`config.mk`:
```
export PLATFORM = ihp-sg13g2
export DESIGN_NAME = block_led_fader
export DESIGN_NICKNAME = d
export VERILOG_FILES = /design/src/rtl/block_led_fader.sv
export SDC_FILE = /design/constraint.sdc
export NUM_CORES = 1
export LEC_CHECK = 0
export BUFFER_PORTS_ARGS = -buffer_cell sg13g2_buf_2
export CAP_MARGIN = 40
export CORE_AREA = 35 35 359 362
export DETAILED_ROUTE_END_ITERATION = 7
export DIE_AREA = 0 0 394 397
export GPL_TIMING_DRIVEN = 0
export SETUP_SLACK_MARGIN = 0.1
export SYNTH_ARGS = -nofsm -noshare
export SYNTH_HDL_FRONTEND = slang
export SYNTH_HIERARCHICAL = 1
export SYNTH_SLANG_ARGS = --single-unit
```
`constraint.sdc`:
```
create_clock -name clk -period 4.1 [get_ports clk]
set_clock_uncertainty 0.05 [all_clocks]
set_input_delay 0.205 -clock clk [delete_from_list [all_inputs] [get_ports clk]]
set_output_delay 0.205 -clock clk [all_outputs]
set_load 0.02 [all_outputs]
```
`src/rtl/block_led_fader.sv`:
```
// LED fade engine: per-channel target registers written over the SPI strobe bus,
// with live duty ramped toward each target on a prescaled scan tick.

module fader_lane (
    input  logic       clk,
    input  logic       rst_n,
    input  logic       wr_tgt,
    input  logic       snap,
    input  logic [7:0] wdata,
    input  logic       upd,
    input  logic [7:0] step,
    output logic [7:0] cur,
    output logic       match
);
    logic [7:0] tgt;
    logic [8:0] up_gap, dn_gap;
    logic [7:0] nxt;

    assign up_gap = {1'b0, tgt} - {1'b0, cur};
    assign dn_gap = {1'b0, cur} - {1'b0, tgt};
    assign match  = (cur == tgt);

    // Step size is clamped to the remaining gap so the ramp lands exactly on target.
    always_comb begin
        nxt = cur;
        if (cur < tgt)
            nxt = cur + ((step < up_gap[7:0]) ? step : up_gap[7:0]);
        else if (cur > tgt)
            nxt = cur - ((step < dn_gap[7:0]) ? step : dn_gap[7:0]);
    end

    always_ff @(posedge clk) begin
        if (!rst_n) begin
            tgt <= 8'h00;
            cur <= 8'h00;
        end else begin
            if (wr_tgt)
                tgt <= wdata;
            if (wr_tgt && snap)
                cur <= wdata;
            else if (upd)
                cur <= nxt;
        end
    end
endmodule

module block_led_fader #(
    parameter int CHANNELS = 7,
    parameter int PRESCALE = 256
) (
    input  logic                  clk,
    input  logic                  rst_n,
    input  logic [7:0]            address_in,
    input  logic [7:0]            data_in,
    input  logic                  data_ready,
    output logic [8*CHANNELS-1:0] duty_cycle_out,
    output logic                  settled
);
    localparam int CW = $clog2(255 * PRESCALE) + 1;
    localparam logic [0:0] S_IDLE = 1'b0;
    localparam logic [0:0] S_SCAN = 1'b1;

    logic [7:0]                rate, step;
    logic [CW-1:0]             cnt, term;
    logic                      tick, rate_wr, step_wr;
    logic [0:0]                state;
    logic [2:0]                idx;
    logic [CHANNELS-1:0][7:0]  cur;
    logic [CHANNELS-1:0]       match;

    assign rate_wr = data_ready && (address_in == 8'd8);
    assign step_wr = data_ready && (address_in == 8'd9);
    assign term    = CW'(rate) * CW'(PRESCALE) - CW'(1);
    assign tick    = (rate != 8'h00) && (cnt == term);

    always_ff @(posedge clk) begin
        if (!rst_n) begin
            rate <= 8'h00;
            step <= 8'h01;
        end else begin
            if (rate_wr)
                rate <= data_in;
            if (step_wr)
                step <= (data_in == 8'h00) ? 8'h01 : data_in;
        end
    end

    // Snap mode parks the prescaler; any RATE write restarts the tick period.
    always_ff @(posedge clk) begin
        if (!rst_n)
            cnt <= '0;
        else if (rate_wr || rate == 8'h00 || cnt == term)
            cnt <= '0;
        else
            cnt <= cnt + CW'(1);
    end

    always_ff @(posedge clk) begin
        if (!rst_n) begin
            state <= S_IDLE;
            idx   <= 3'd0;
        end else if (state == S_IDLE) begin
            if (tick) begin
                state <= S_SCAN;
                idx   <= 3'd0;
            end
        end else if (idx == 3'(CHANNELS - 1)) begin
            state <= S_IDLE;
            idx   <= 3'd0;
        end else begin
            idx <= idx + 3'd1;
        end
    end

    genvar i;
    generate
        for (i = 0; i < CHANNELS; i++) begin : g_lane
            fader_lane u_lane (
                .clk    (clk),
                .rst_n  (rst_n),
                .wr_tgt (data_ready && (address_in == 8'(i + 1))),
                .snap   (rate == 8'h00),
                .wdata  (data_in),
                .upd    ((state == S_SCAN) && (idx == 3'(i))),
                .step   (step),
                .cur    (cur[i]),
                .match  (match[i])
            );
        end
    endgenerate

    assign duty_cycle_out = cur;
    assign settled        = &match;
endmodule

```
# Word level (Yosys, flattened, before mapping)
# Index checks and enable logic that the tools add are counted.
# word_totals
elab_cells	205
register_bits	149
out_inout_bits	57
# classes
bitwise	1
n_reduce_logical	54
n_mux	49
order_cmp	28
n_addsub	31
eq_ne	23
# op_table
operator	count
8-bit two-way mux	43
8-bit less-than comparator	21
8-bit subtractor	21
8-bit adder	7
8-bit equality test	7
8-bit greater-than comparator	7
8-bit by 3-bit equality test with 1-bit output, second input constant	4
1-bit logical AND	24
3-bit nonzero test	7
17-bit by 1-bit adder with 17-bit output, second input constant	1
17-bit equality test	1
16-bit by 1-bit subtractor with 17-bit output, second input constant	1
8-bit by 2-bit equality test with 1-bit output, second input constant	2
8-bit by 4-bit equality test with 1-bit output, second input constant	2
8-bit logical NOT	2
2-bit nonzero test	8
2-bit AND reduction	7
3-bit equality test, second input constant	3
3-bit two-way mux	3
8-bit by 1-bit equality test with 1-bit output, second input constant	1
8-bit nonzero test	1
7-bit AND reduction	1
3-bit by 2-bit equality test with 1-bit output, second input constant	2
3-bit by 1-bit adder with 3-bit output, second input constant	1
6 further kinds	9

# Depth between registers and ports, before layout
# Gate-level depths: netlist of run 1.
# depth
word_depth	8
depth_mapped	23
mapped_depth_nobuf	18

# Hierarchy
# The synthesis of run 1 kept the hierarchy.
# modules_own_cells
module	seq_area_each_um2	cells_each	instances	area_each_um2
fader_lane	783.8	431	7	5098.2
block_led_fader	1812.6	232	1	3797.5

# Worst setup path after synthesis of run 1
# Ideal clock, no wire load.
# synth_timing
path_kind	reg2reg
from	reg g_lane[0].u_lane.cur[0]
to	reg g_lane[0].u_lane.cur[7]
t_arrival_ns	2.808
path_buffers	1
t_required_ns	3.928
path_stages_with_launch	20
slack_ns	1.120
path_cell_list	dfrbpq_1 buf_16 nor2b_2 a221oi_1 xnor2_1 o21ai_1 a22oi_1 a21o_2 nand4_1 o21ai_1 nor3_2 a221oi_1 nand4_1 nand4_1 nand4_1 nand2_1 a221oi_1 or4_1 nand3_1 o21ai_1
# synth_between
elab_chain_len	8
word_cells_on_any_way	16
classes_between	add/sub: 4; order compare: 4; mux: 6; reduce/logical: 2
# synth_rtl
item	line_no	text
from (decl)	12	output logic [7:0] cur,
from (signal assigned)	40	cur <= wdata;
from (signal assigned)	42	cur <= nxt;
8-bit subtractor	20	assign dn_gap = {1'b0, cur} - {1'b0, tgt};
8-bit less-than comparator	29	nxt = cur - ((step < dn_gap[7:0]) ? step : dn_gap[7:0]);
8-bit two-way mux	29	
8-bit subtractor	29	
8-bit two-way mux	28	else if (cur > tgt)
8-bit two-way mux	26	if (cur < tgt)
8-bit two-way mux	41	else if (upd)
8-bit two-way mux	39	if (wr_tgt && snap)
# Parallel ways exist; a longest one is shown, timed or not. The select of a mux whose other input is x is not followed.
# A chain may end at the register's enable or synchronous reset.

# Worst setup path after layout of run 1
# layout_timing
from	reg g_lane[3].u_lane.cur[0]
to	reg g_lane[3].u_lane.cur[7]
# layout_between
elab_chain_len	8
word_cells_on_any_way	16
classes_between	add/sub: 4; order compare: 4; mux: 6; reduce/logical: 2
# layout_rtl
item	line_no
from (decl)	12
from (signal assigned)	40
from (signal assigned)	42
8-bit subtractor	20
8-bit less-than comparator	29
8-bit two-way mux	29
8-bit subtractor	29
8-bit two-way mux	28
8-bit two-way mux	26
8-bit two-way mux	41
8-bit two-way mux	39
# Parallel ways exist; a longest one is shown, timed or not. The select of a mux whose other input is x is not followed.

==> results of run 1 <==
==> critical path: stages (launching register included) <==
cell and delay [ps]:
dfrbpq_1 230, buf_16 100, buf_1 150, nand3b_1 110, buf_1 130, nand3_1 100, a21oi_1 130, o21ai_1 160
a22oi_1 270, o21ai_1 100, o21ai_1 50, buf_4 120, buf_1 170, and2_1 150, and2_1 120, buf_8 90
a221oi_1 80, buf_4 130, a221oi_1 140, nand4_1 170, nand4_1 80, buf_4 110, nand2_1 80, a221oi_1 240
or4_1 150, nand3_1 90, o21ai_1 100
==> flip-flops by register name, indices dropped and copies added (netlist names) <==
signal	cells
g_lane.u_lane/cur	56
g_lane.u_lane/tgt	56
cnt	17
rate	8
step	8
idx	3
state	1
==> routing by layer <==
metal / part of all wire / up-vias
Metal1: - / 12200
Metal2: 0.48 / 11200
Metal3: 0.46 / 816
Metal4: 0.054 / 6
Metal5: 0.00098 / -
==> where the power goes <==
part	switching [mW]	internal (mW)	total, mW
Clock	0.662	1.74	2.40
Sequential	0.00222	1.97	1.98
Combinational	0.247	0.146	0.394
Total	0.911	3.86	4.77
==> Yosys cell counts <==
library cell,number
nor4_2,2
tiehi,8
a21oi_1,224
a22oi_1,51
buf_1,121
nor2b_1,76
xor2_1,45
a221oi_1,105
inv_1,156
nor3_2,9
nand2_2,7
dfrbpq_1,149
and4_1,8
nand2_1,368
mux2_2,7
mux2_1,58
nor4_1,45
xnor2_1,131
nand3_1,153
nand4_1,96
buf_16,35
a21oi_2,28
or2_1,29
buf_4,30
nor2_2,7
buf_2,17
nor2b_2,7
inv_4,7
inv_2,7
nor3_1,111
and3_1,15
nor2_1,212
nand2b_1,192
o21ai_1,377
buf_8,70
and3_2,7
or4_1,11
or3_1,16
and2_1,131
nand3b_1,43
a21o_1,71
a21o_2,7
==> final cells by class <==
type | count | share of cell area
buffer | 273 | 0.105
clock buffer | 49 | 0.0496
clock inverter | 11 | 0.00134
inverter | 170 | 0.0218
multi-input combinational | 2649 | 0.591
sequential | 149 | 0.163
tie | 149 | 0.0241
timing repair buffer | 250 | 0.0444
==> path summary, 6_finish.rpt <==
| kind | slack, ps | from | endpoint |
|---|---|---|---|
| max reg2reg | 320 | g_lane[3].u_lane/cur[0] | g_lane[3].u_lane/cur[7] |
| min reg2reg | 260 | cnt[0] | cnt[0] |
| max | 320 | g_lane[3].u_lane/cur[0] | g_lane[3].u_lane/cur[7] |
| min | 70 | data_in[0] | g_lane[5].u_lane/tgt[0] |
==> metrics by stage <==
| step | util | instance area (µm²) | hold slack, ps |
|---|---|---|---|
| after global routing | 0.431 | 44800 | 30.0 |
| after floorplan | - | 40500 | 232 |
| after global placement | 0.396 | 41200 | 256 |
| after detailed placement | 0.407 | 42400 | 260 |
| after CTS | 0.429 | 44600 | 23.3 |
| final | 0.431 | 44800 | 68.2 |
==> cells by family (layout without fill, tap and decap cells) <==
family                    count (synthesis)  in the layout  synth area share
and+or+nand+nor                        1545           1545             0.348
AOI/OAI and AO/OA                       863            863             0.226
buffers and inverters                   443            753             0.144
xor gates and xnor gates                176            176            0.0647
DFF                                     149            149             0.185
muxes                                    65             65            0.0302
other                                     8            149           0.00147
==> timing repair <==
action | in CTS | in global routing
gates cloned | 0 | 0
gates resized for setup | 2 | 0
setup buffers | 0 | 15
setup endpoints to repair | 3 | 25
pin swaps | 0 | 14
hold buffers | 0 | 0
==> impl_metrics.ini, run 1 <==
[outcome]
run_status = complete, but fails checks
violations = fanout limit

[floorplanning]
tap-cell-count = 0
fp.dieW_um = 394
die_h_um = 397
num_rows = 85
start_util = 0.380
core_area_um2 = 104000
die_area_um2 = 156000
io_pins = 76

[sta]
final_hold_viol_count = 0
fmax_ghz = 0.265
rsz0062_at_grt = yes
max_slew_margin = 0.784
fin_tns_setup_ps = 0
report.final.setup_viol = 0
drv_fanout = 1
maxSlewViolCount = 0
fin_crit_sh = 0.922
setup_ws_ps = 320
fin_crit_ps = 3780
worst_pin_slew_ps = 542

[drt]
metal3_length_um = 48200
firstDrtPassIters = 5
wl_metal2_um = 50300
vias_per_cell = 6.53
antenna_left = 0
wl_metal4_um = 5680
dr_total_vias = 24200
dr.first_iter.drc_count = 1474
drt-total-wl_um = 104000
wl_per_cell_um = 28.2
drc = 0

[setup_path]
critical_path_class = flop to flop
critPathArrivalTime_ps = 3870
cp.required_ps = 4190
cp_max_fo = 8
end_kind = flop
ff2ff_path_depth = 26
crit_path_start_kind = flop

[cts]
clock_latency_ps = 310
root_buffer = buf_16
cts.sinks = 149
cts_buffer_depth = 3
cts_buffers = 49
cts_tree = done
path_clk_slew_ps = 20
htree_levels = 5

[grt]
grt_use_metal4 = 0.00275
grt_max_degree = 17
grt_pass1_wl_um = 158000
grt-busiest-layer = Metal2
grt_overflow = 0
track_usage = 0.0843
grt_antenna_before_repair = 0
grt_pass1_vias = 23400
metal3_usage = 0.144
grt_util_metal2 = 0.194

[pwr]
powerDensity_nw_per_um2 = 107
power_mw = 4.77
p_leak_nw = 3950
ir_drop_mv = 6.90

[final_layout]
diodes = 0
fill_cells = 6690
final_cell_mix = 377 x o21ai_1, 368 x nand2_1, 289 x buf_1
drive_gt1_frac = 0.103
regArea_um2 = 7300
area_growth_pct = 13.4
layout_commonest_cell = o21ai_1
fin_nets = 3710
final_cells = 3700
multi_input_area_um2 = 26400

[synth]
synthTopCellsByArea = dfrbpq_1 18%, o21ai_1 8.7%, nand2_1 6.8%, a21oi_1 5.1%, xnor2_1 4.8%
yosysWarnings = 10
yosysTopAreaCell = dfrbpq_1
ys_seq_elements = 149
synth.top_cell.area_share = 0.185
yosysSeqAreaShare = 0.185
syn_inst = 3249
syn-cell-area_um2 = 39500
syn_avg_cell_area_um2 = 12.2
synth_cell_types = 42

[placement]
dp_cells = 3625
gp_congestion = 0.499
hpwl_um = 84400
numPortBuffers = 75
pre_cts_ws_ps = 92.9

[min_path]
hold_path_class = input port to flop
hold_depth = 3

[job]
max_cap_violations = 0
Power figures use the tool's default switching activity.
==> run 2, diff against run 1 <==
--- a/config.mk
+++ b/config.mk
@@ -7,11 +7,12 @@
 export LEC_CHECK = 0
 export BUFFER_PORTS_ARGS = -buffer_cell sg13g2_buf_2
 export CAP_MARGIN = 40
-export CORE_AREA = 35 35 359 362
+export CORE_AREA = 35 35 293 296
 export DETAILED_ROUTE_END_ITERATION = 7
-export DIE_AREA = 0 0 394 397
-export GPL_TIMING_DRIVEN = 0
+export DIE_AREA = 0 0 328 331
+export PLACE_DENSITY = 0.77
 export SETUP_SLACK_MARGIN = 0.1
+export SLEW_MARGIN = 20
 export SYNTH_ARGS = -nofsm -noshare
 export SYNTH_HDL_FRONTEND = slang
 export SYNTH_HIERARCHICAL = 1
==> run 2 against run 1 <==
The run still ends with fanout limit unresolved. First-iteration DRC count up 7.5%. Via count down 1.2%. Critical path depth down 7. Cell area down 12%. Power down 16%. Sequential share of layout area up 2.1 points. Critical path type unchanged. Critical endpoint is now g_lane[5].u_lane/cur[6].
==> impl_metrics.ini, run 2 (synthesis gave the netlist of run 1 again) <==
[outcome]
run_status = complete, but fails checks
violations = fanout limit

[job]
max_cap_violations = 0

[setup_path]
critPathArrivalTime_ps = 3950
end_kind = flop
crit_path_start_kind = flop
critical_path_class = flop to flop
reg2reg_slack_ps = 350
cp.required_ps = 4300
r2r-start = step[0]
cp_max_fo = 8
crit_start = step[0]
ff2ff_path_depth = 19
r2r-end = g_lane[5].u_lane/cur[6]
cp-endpoint = g_lane[5].u_lane/cur[6]

[placement]
hpwl_um = 73900
dp_cells = 3388
numPortBuffers = 75
gp_congestion = 0.536
pre_cts_ws_ps = 471

[drt]
vias_per_cell = 6.91
firstDrtPassIters = 5
drt-total-wl_um = 91300
metal3_length_um = 39800
drc = 0
maxUsedRoutingLayer = Metal5
wl_per_cell_um = 26.4
dr.first_iter.drc_count = 1585
dr_total_vias = 23900
wl_metal2_um = 44200
wl_metal4_um = 7200
antenna_left = 0

[grt]
grt_pass1_wl_um = 140000
grt_overflow = 0
grt_max_degree = 17
grt_antenna_before_repair = 0
track_usage = 0.105
grt_pass1_vias = 21600

[sta]
drv_fanout = 1
maxSlewViolCount = 0
rsz0062_at_grt = no
fmax_ghz = 0.267
fin_crit_ps = 3750
report.final.setup_viol = 0
fin_crit_sh = 0.915
max_slew_margin = 0.737
setup_ws_ps = 349
holdWs_ps = 54.6
final_hold_viol_count = 0
fin_tns_setup_ps = 0
worst_pin_slew_ps = 659

[cts]
cts_buffers = 49
cts.sinks = 149
htree_levels = 5
path_clk_slew_ps = 30
clock_latency_ps = 370
root_buffer = buf_8
cts_buffer_depth = 3
cts_tree = done

[floorplanning]
die_area_um2 = 109000
tap-cell-count = 0
io_pins = 76
core_area_um2 = 66300
fp.dieW_um = 328
num_rows = 68
start_util = 0.596
die_h_um = 331

[final_layout]
layout_commonest_cell = o21ai_1
final_cells = 3455
drive_gt1_frac = 0.0648
fin_nets = 3465
area_growth_pct = 0.253
postLayoutCoreUtil = 0.597
diodes = 0
largest_registers = g_lane.u_lane/cur x56, g_lane.u_lane/tgt x56, cnt x17
final_cell_mix = 377 x o21ai_1, 368 x nand2_1, 224 x a21oi_1

[pwr]
p_leak_nw = 1840
powerDensity_nw_per_um2 = 102
ir_drop_mv = 4.52

[min_path]
hold_path_class = input port to flop
## run 2: cell count changes in the layout (fill, tap and decap cells not counted), sizes merged
cell	before	now
dlygate4sd3	0	5
buf	572	322
## run 2: per-stage QoR
step	instance area (µm²)	total power [mW]
2_1_floorplan	40500	2.25
3_3_place_gp	37900	2.31
3_5_place_dp	37900	2.32
4_1_cts	39600	4.02
5_1_grt	39600	4.14
6_report	39600	4.03
## run 2: cell type report
cell class	instances	area, µm²
multi-input cells	2649	26400
inverters	170	976
clock inverters	11	59.9
fillers	3768	26700
flip-flops and latches	149	7300
repair buffers	278	2220
tie cells	149	1080
clock buffers	49	1500
## run 2: timing repair
item                       CTS  global route
hold endpoints to repair     6             0
gates resized for setup      0             0
setup endpoints to repair    0             3
hold buffers                 5             0
setup buffers                0             2
## run 2: worst min-delay path by stage
stage / start / end / slack (ps) / depth (start not counted)
floorplan: cnt[0] / cnt[0] / 230 / 1
global placement: g_lane[5].u_lane/tgt[5] / g_lane[5].u_lane/tgt[5] / 240 / 2
detailed placement: g_lane[5].u_lane/tgt[5] / g_lane[5].u_lane/tgt[5] / 250 / 2
CTS: data_in[4] / g_lane[5].u_lane/tgt[4] / 40 / 3
global route: data_in[4] / g_lane[5].u_lane/tgt[4] / 50 / 3
finish: data_in[5] / g_lane[3].u_lane/tgt[5] / 50 / 3
## run 2: worst max-delay path, stage by stage, from the launching register on
cell	delay, ps
dfrbpq_1	270
buf_1	240
buf_1	190
nor2_1	110
a221oi_1	290
o21ai_1	130
a22oi_1	130
a21o_2	150
nand4_1	170
o21ai_1	280
nor3_2	130
a221oi_1	270
nand4_1	280
nand4_1	100
nand4_1	260
a21o_1	200
nand4_1	50
nand3_1	100
mux2_1	160
nand3_1	60
## run 2: report_power, final
part           switching, mW  internal, mW  total, mW
registers            0.00401          1.97       1.98
logic                  0.223         0.119      0.342
clock network          0.547          1.16       1.71
## run 2: per-layer routing
metal / GRT usage / vias up
Metal1: - / 11700
Metal2: 0.259 / 11000
Metal3: 0.163 / 1228
Metal4: 0.00668 / 19
Metal5: 0.0000942 / -
==> run 3, diff against run 2 <==
--- a/config.mk
+++ b/config.mk
@@ -10,6 +10,7 @@
 export CORE_AREA = 35 35 293 296
 export DETAILED_ROUTE_END_ITERATION = 7
 export DIE_AREA = 0 0 328 331
+export HOLD_SLACK_MARGIN = 0.06
 export PLACE_DENSITY = 0.77
 export SETUP_SLACK_MARGIN = 0.1
 export SLEW_MARGIN = 20
==> constraint.sdc (replaced) <==
create_clock -name clk -period 4 [get_ports clk]
set_clock_uncertainty 0.05 [all_clocks]
set_input_delay 0.2 -clock clk [delete_from_list [all_inputs] [get_ports clk]]
set_output_delay 0.2 -clock clk [all_outputs]
set_load 0.02 [all_outputs]
==> run 3 against run 2 <==
The run still ends with fanout limit unresolved. Sequential cell count unchanged. Count of clock-buffer cells in the layout unchanged. Cell area is 0.35% higher. Sequential power rose by 2%. Critical endpoint is now g_lane[6].u_lane/cur[6].
==> impl_metrics.ini, run 3 (synthesis gave the netlist of run 1 again) <==
[floorplanning]
num_rows = 68
die_area_um2 = 109000
start_util = 0.596
fp.dieW_um = 328
tap-cell-count = 0
io_pins = 76
die_h_um = 331
core_area_um2 = 66300

[sta]
fin_tns_setup_ps = 0
fin_crit_ps = 3630
final_hold_viol_count = 0
rsz0062_at_grt = no
report.final.setup_viol = 0
fmax_ghz = 0.275
worst_pin_slew_ps = 672
holdWs_ps = 84.4
drv_fanout = 1
maxSlewViolCount = 0
fin_crit_sh = 0.908
max_slew_margin = 0.732

[drt]
drt-total-wl_um = 91800
drc = 0
dr_total_vias = 23900
firstDrtPassIters = 5
wl_per_cell_um = 26.5
antenna_left = 0
dr.first_iter.drc_count = 1756
vias_per_cell = 6.89

[job]
max_cap_violations = 0

[setup_path]
path_buf_inv = 3
ff2ff_path_depth = 20
critPathMostFrequentCell = nand4_1
slowest_stage = dfrbpq_1
end_kind = flop
critPathArrivalTime_ps = 3830
cp_cell_sequence = buf_1 -> buf_1 -> nor2_1 -> a221oi_1 -> o21ai_1 -> a22oi_1 -> a21o_2 -> nand4_1 -> o21ai_1 -> nor2_1 -> a22oi_1 -> nand4_1 -> buf_2 -> nand4_1 -> nand4_1 -> or2_1 -> nand4_1 -> nand3_1 -> mux2_1 -> nand3_1
crit_family = simple AND/OR/NAND/NOR gates
critical_path.max_stage_delay_ps = 290
critical_path_class = flop to flop
crit_path_start_kind = flop
path_depth = 20
cp.required_ps = 4200
cp_max_fo = 8

[cts]
cts_buffers = 49
cts_buffer_depth = 3
root_buffer = buf_8
cts_tree = done
path_clk_slew_ps = 30
cts.sinks = 149
postCtsResizedCells = 0
clock_latency_ps = 380
htree_levels = 5

[outcome]
run_status = complete, but fails checks
violations = fanout limit

[final_layout]
layout_commonest_cell = o21ai_1
fin_nets = 3479
final_cell_mix = 377 x o21ai_1, 368 x nand2_1, 224 x a21oi_1
postLayoutCoreUtil = 0.600
area_growth_pct = 0.602
fill_cells = 3802
largest_registers = g_lane.u_lane/cur x56, g_lane.u_lane/tgt x56, cnt x17
drive_gt1_frac = 0.0666
diodes = 0

[placement]
numPortBuffers = 75
gp_congestion = 0.529
hpwl_um = 74400

[grt]
track_usage = 0.106
grt_pass1_vias = 21900
grt_max_degree = 17
grt_antenna_before_repair = 0
grt_overflow = 0
grt_pass1_wl_um = 141000

[pwr]
powerDensity_nw_per_um2 = 104
ir_drop_mv = 5.47
p_leak_nw = 1830

[min_path]
hold_depth = 3
hold_path_class = input port to flop
==> run 3: changes by cell type in the layout (fill, tap and decap cells not counted), sizes merged <==
cell,delta
buf,+12
dlygate4sd3,+2
==> run 3: power breakdown <==
| group | switching [mW] | internal [mW] | total, mW |
|---|---|---|---|
| Combinational | 0.232 | 0.126 | 0.358 |
| Sequential | 0.00408 | 2.02 | 2.02 |
| Clock | 0.566 | 1.19 | 1.76 |
==> run 3: timing repair <==
action,in CTS,in global routing
hold buffers,7,0
hold endpoints to repair,20,0
endpoints found under the setup margin,0,17
setup buffers,0,11
==> run 3: final cells by class <==
class,count,area (µm²),share of cell area
inverter,170,976,0.0246
clock buffer,49,1500,0.0379
multi-input combinational,2649,26400,0.666
timing repair buffer,292,2360,0.0593
sequential,149,7300,0.184
clock inverter,11,59.9,0.00151
tie,149,1080,0.0272
==> run 3: worst register-to-register path, stage by stage (launching register included) <==
cell      delay, ps
dfrbpq_1        290
buf_1           200
buf_1           190
nor2_1          100
a221oi_1        260
o21ai_1         130
a22oi_1         140
a21o_2          150
nand4_1         150
o21ai_1         260
nor2_1          190
a22oi_1         210
nand4_1         160
buf_2           130
nand4_1          40
nand4_1         280
or2_1           200
nand4_1          60
nand3_1         110
mux2_1          160
nand3_1          60
==> run 3: through the flow <==
step                      total power, mW  setup WS [ps]  instances  cell area, µm²
after floorplan                      2.30           1020       3390           40500
after global placement               2.37            509       3391           37900
after detailed placement             2.38            397       3391           37900
after CTS                            4.13            377       3458           39600
after global routing                 4.25           78.1       3469           39700
final                                4.14            368       3469           39700
==> run 3: routing by layer <==
layer / routed length [µm] / global-route usage / part of all wire / up-vias
Metal5: 148 / 0 / 0.0016 / -
Metal4: 7690 / 0.00500 / 0.084 / 23
Metal3: 39500 / 0.164 / 0.43 / 1273
Metal2: 44500 / 0.265 / 0.48 / 10900
Metal1: - / - / - / 11700
==> run 3: final timing paths <==
path	from	end	slack (ps)
hold / removal	data_in[4]	g_lane[2].u_lane/tgt[4]	80
setup reg to reg	step[1]	g_lane[6].u_lane/cur[6]	370
setup / recovery	step[1]	g_lane[6].u_lane/cur[6]	370
hold reg to reg	cnt[0]	cnt[0]	270
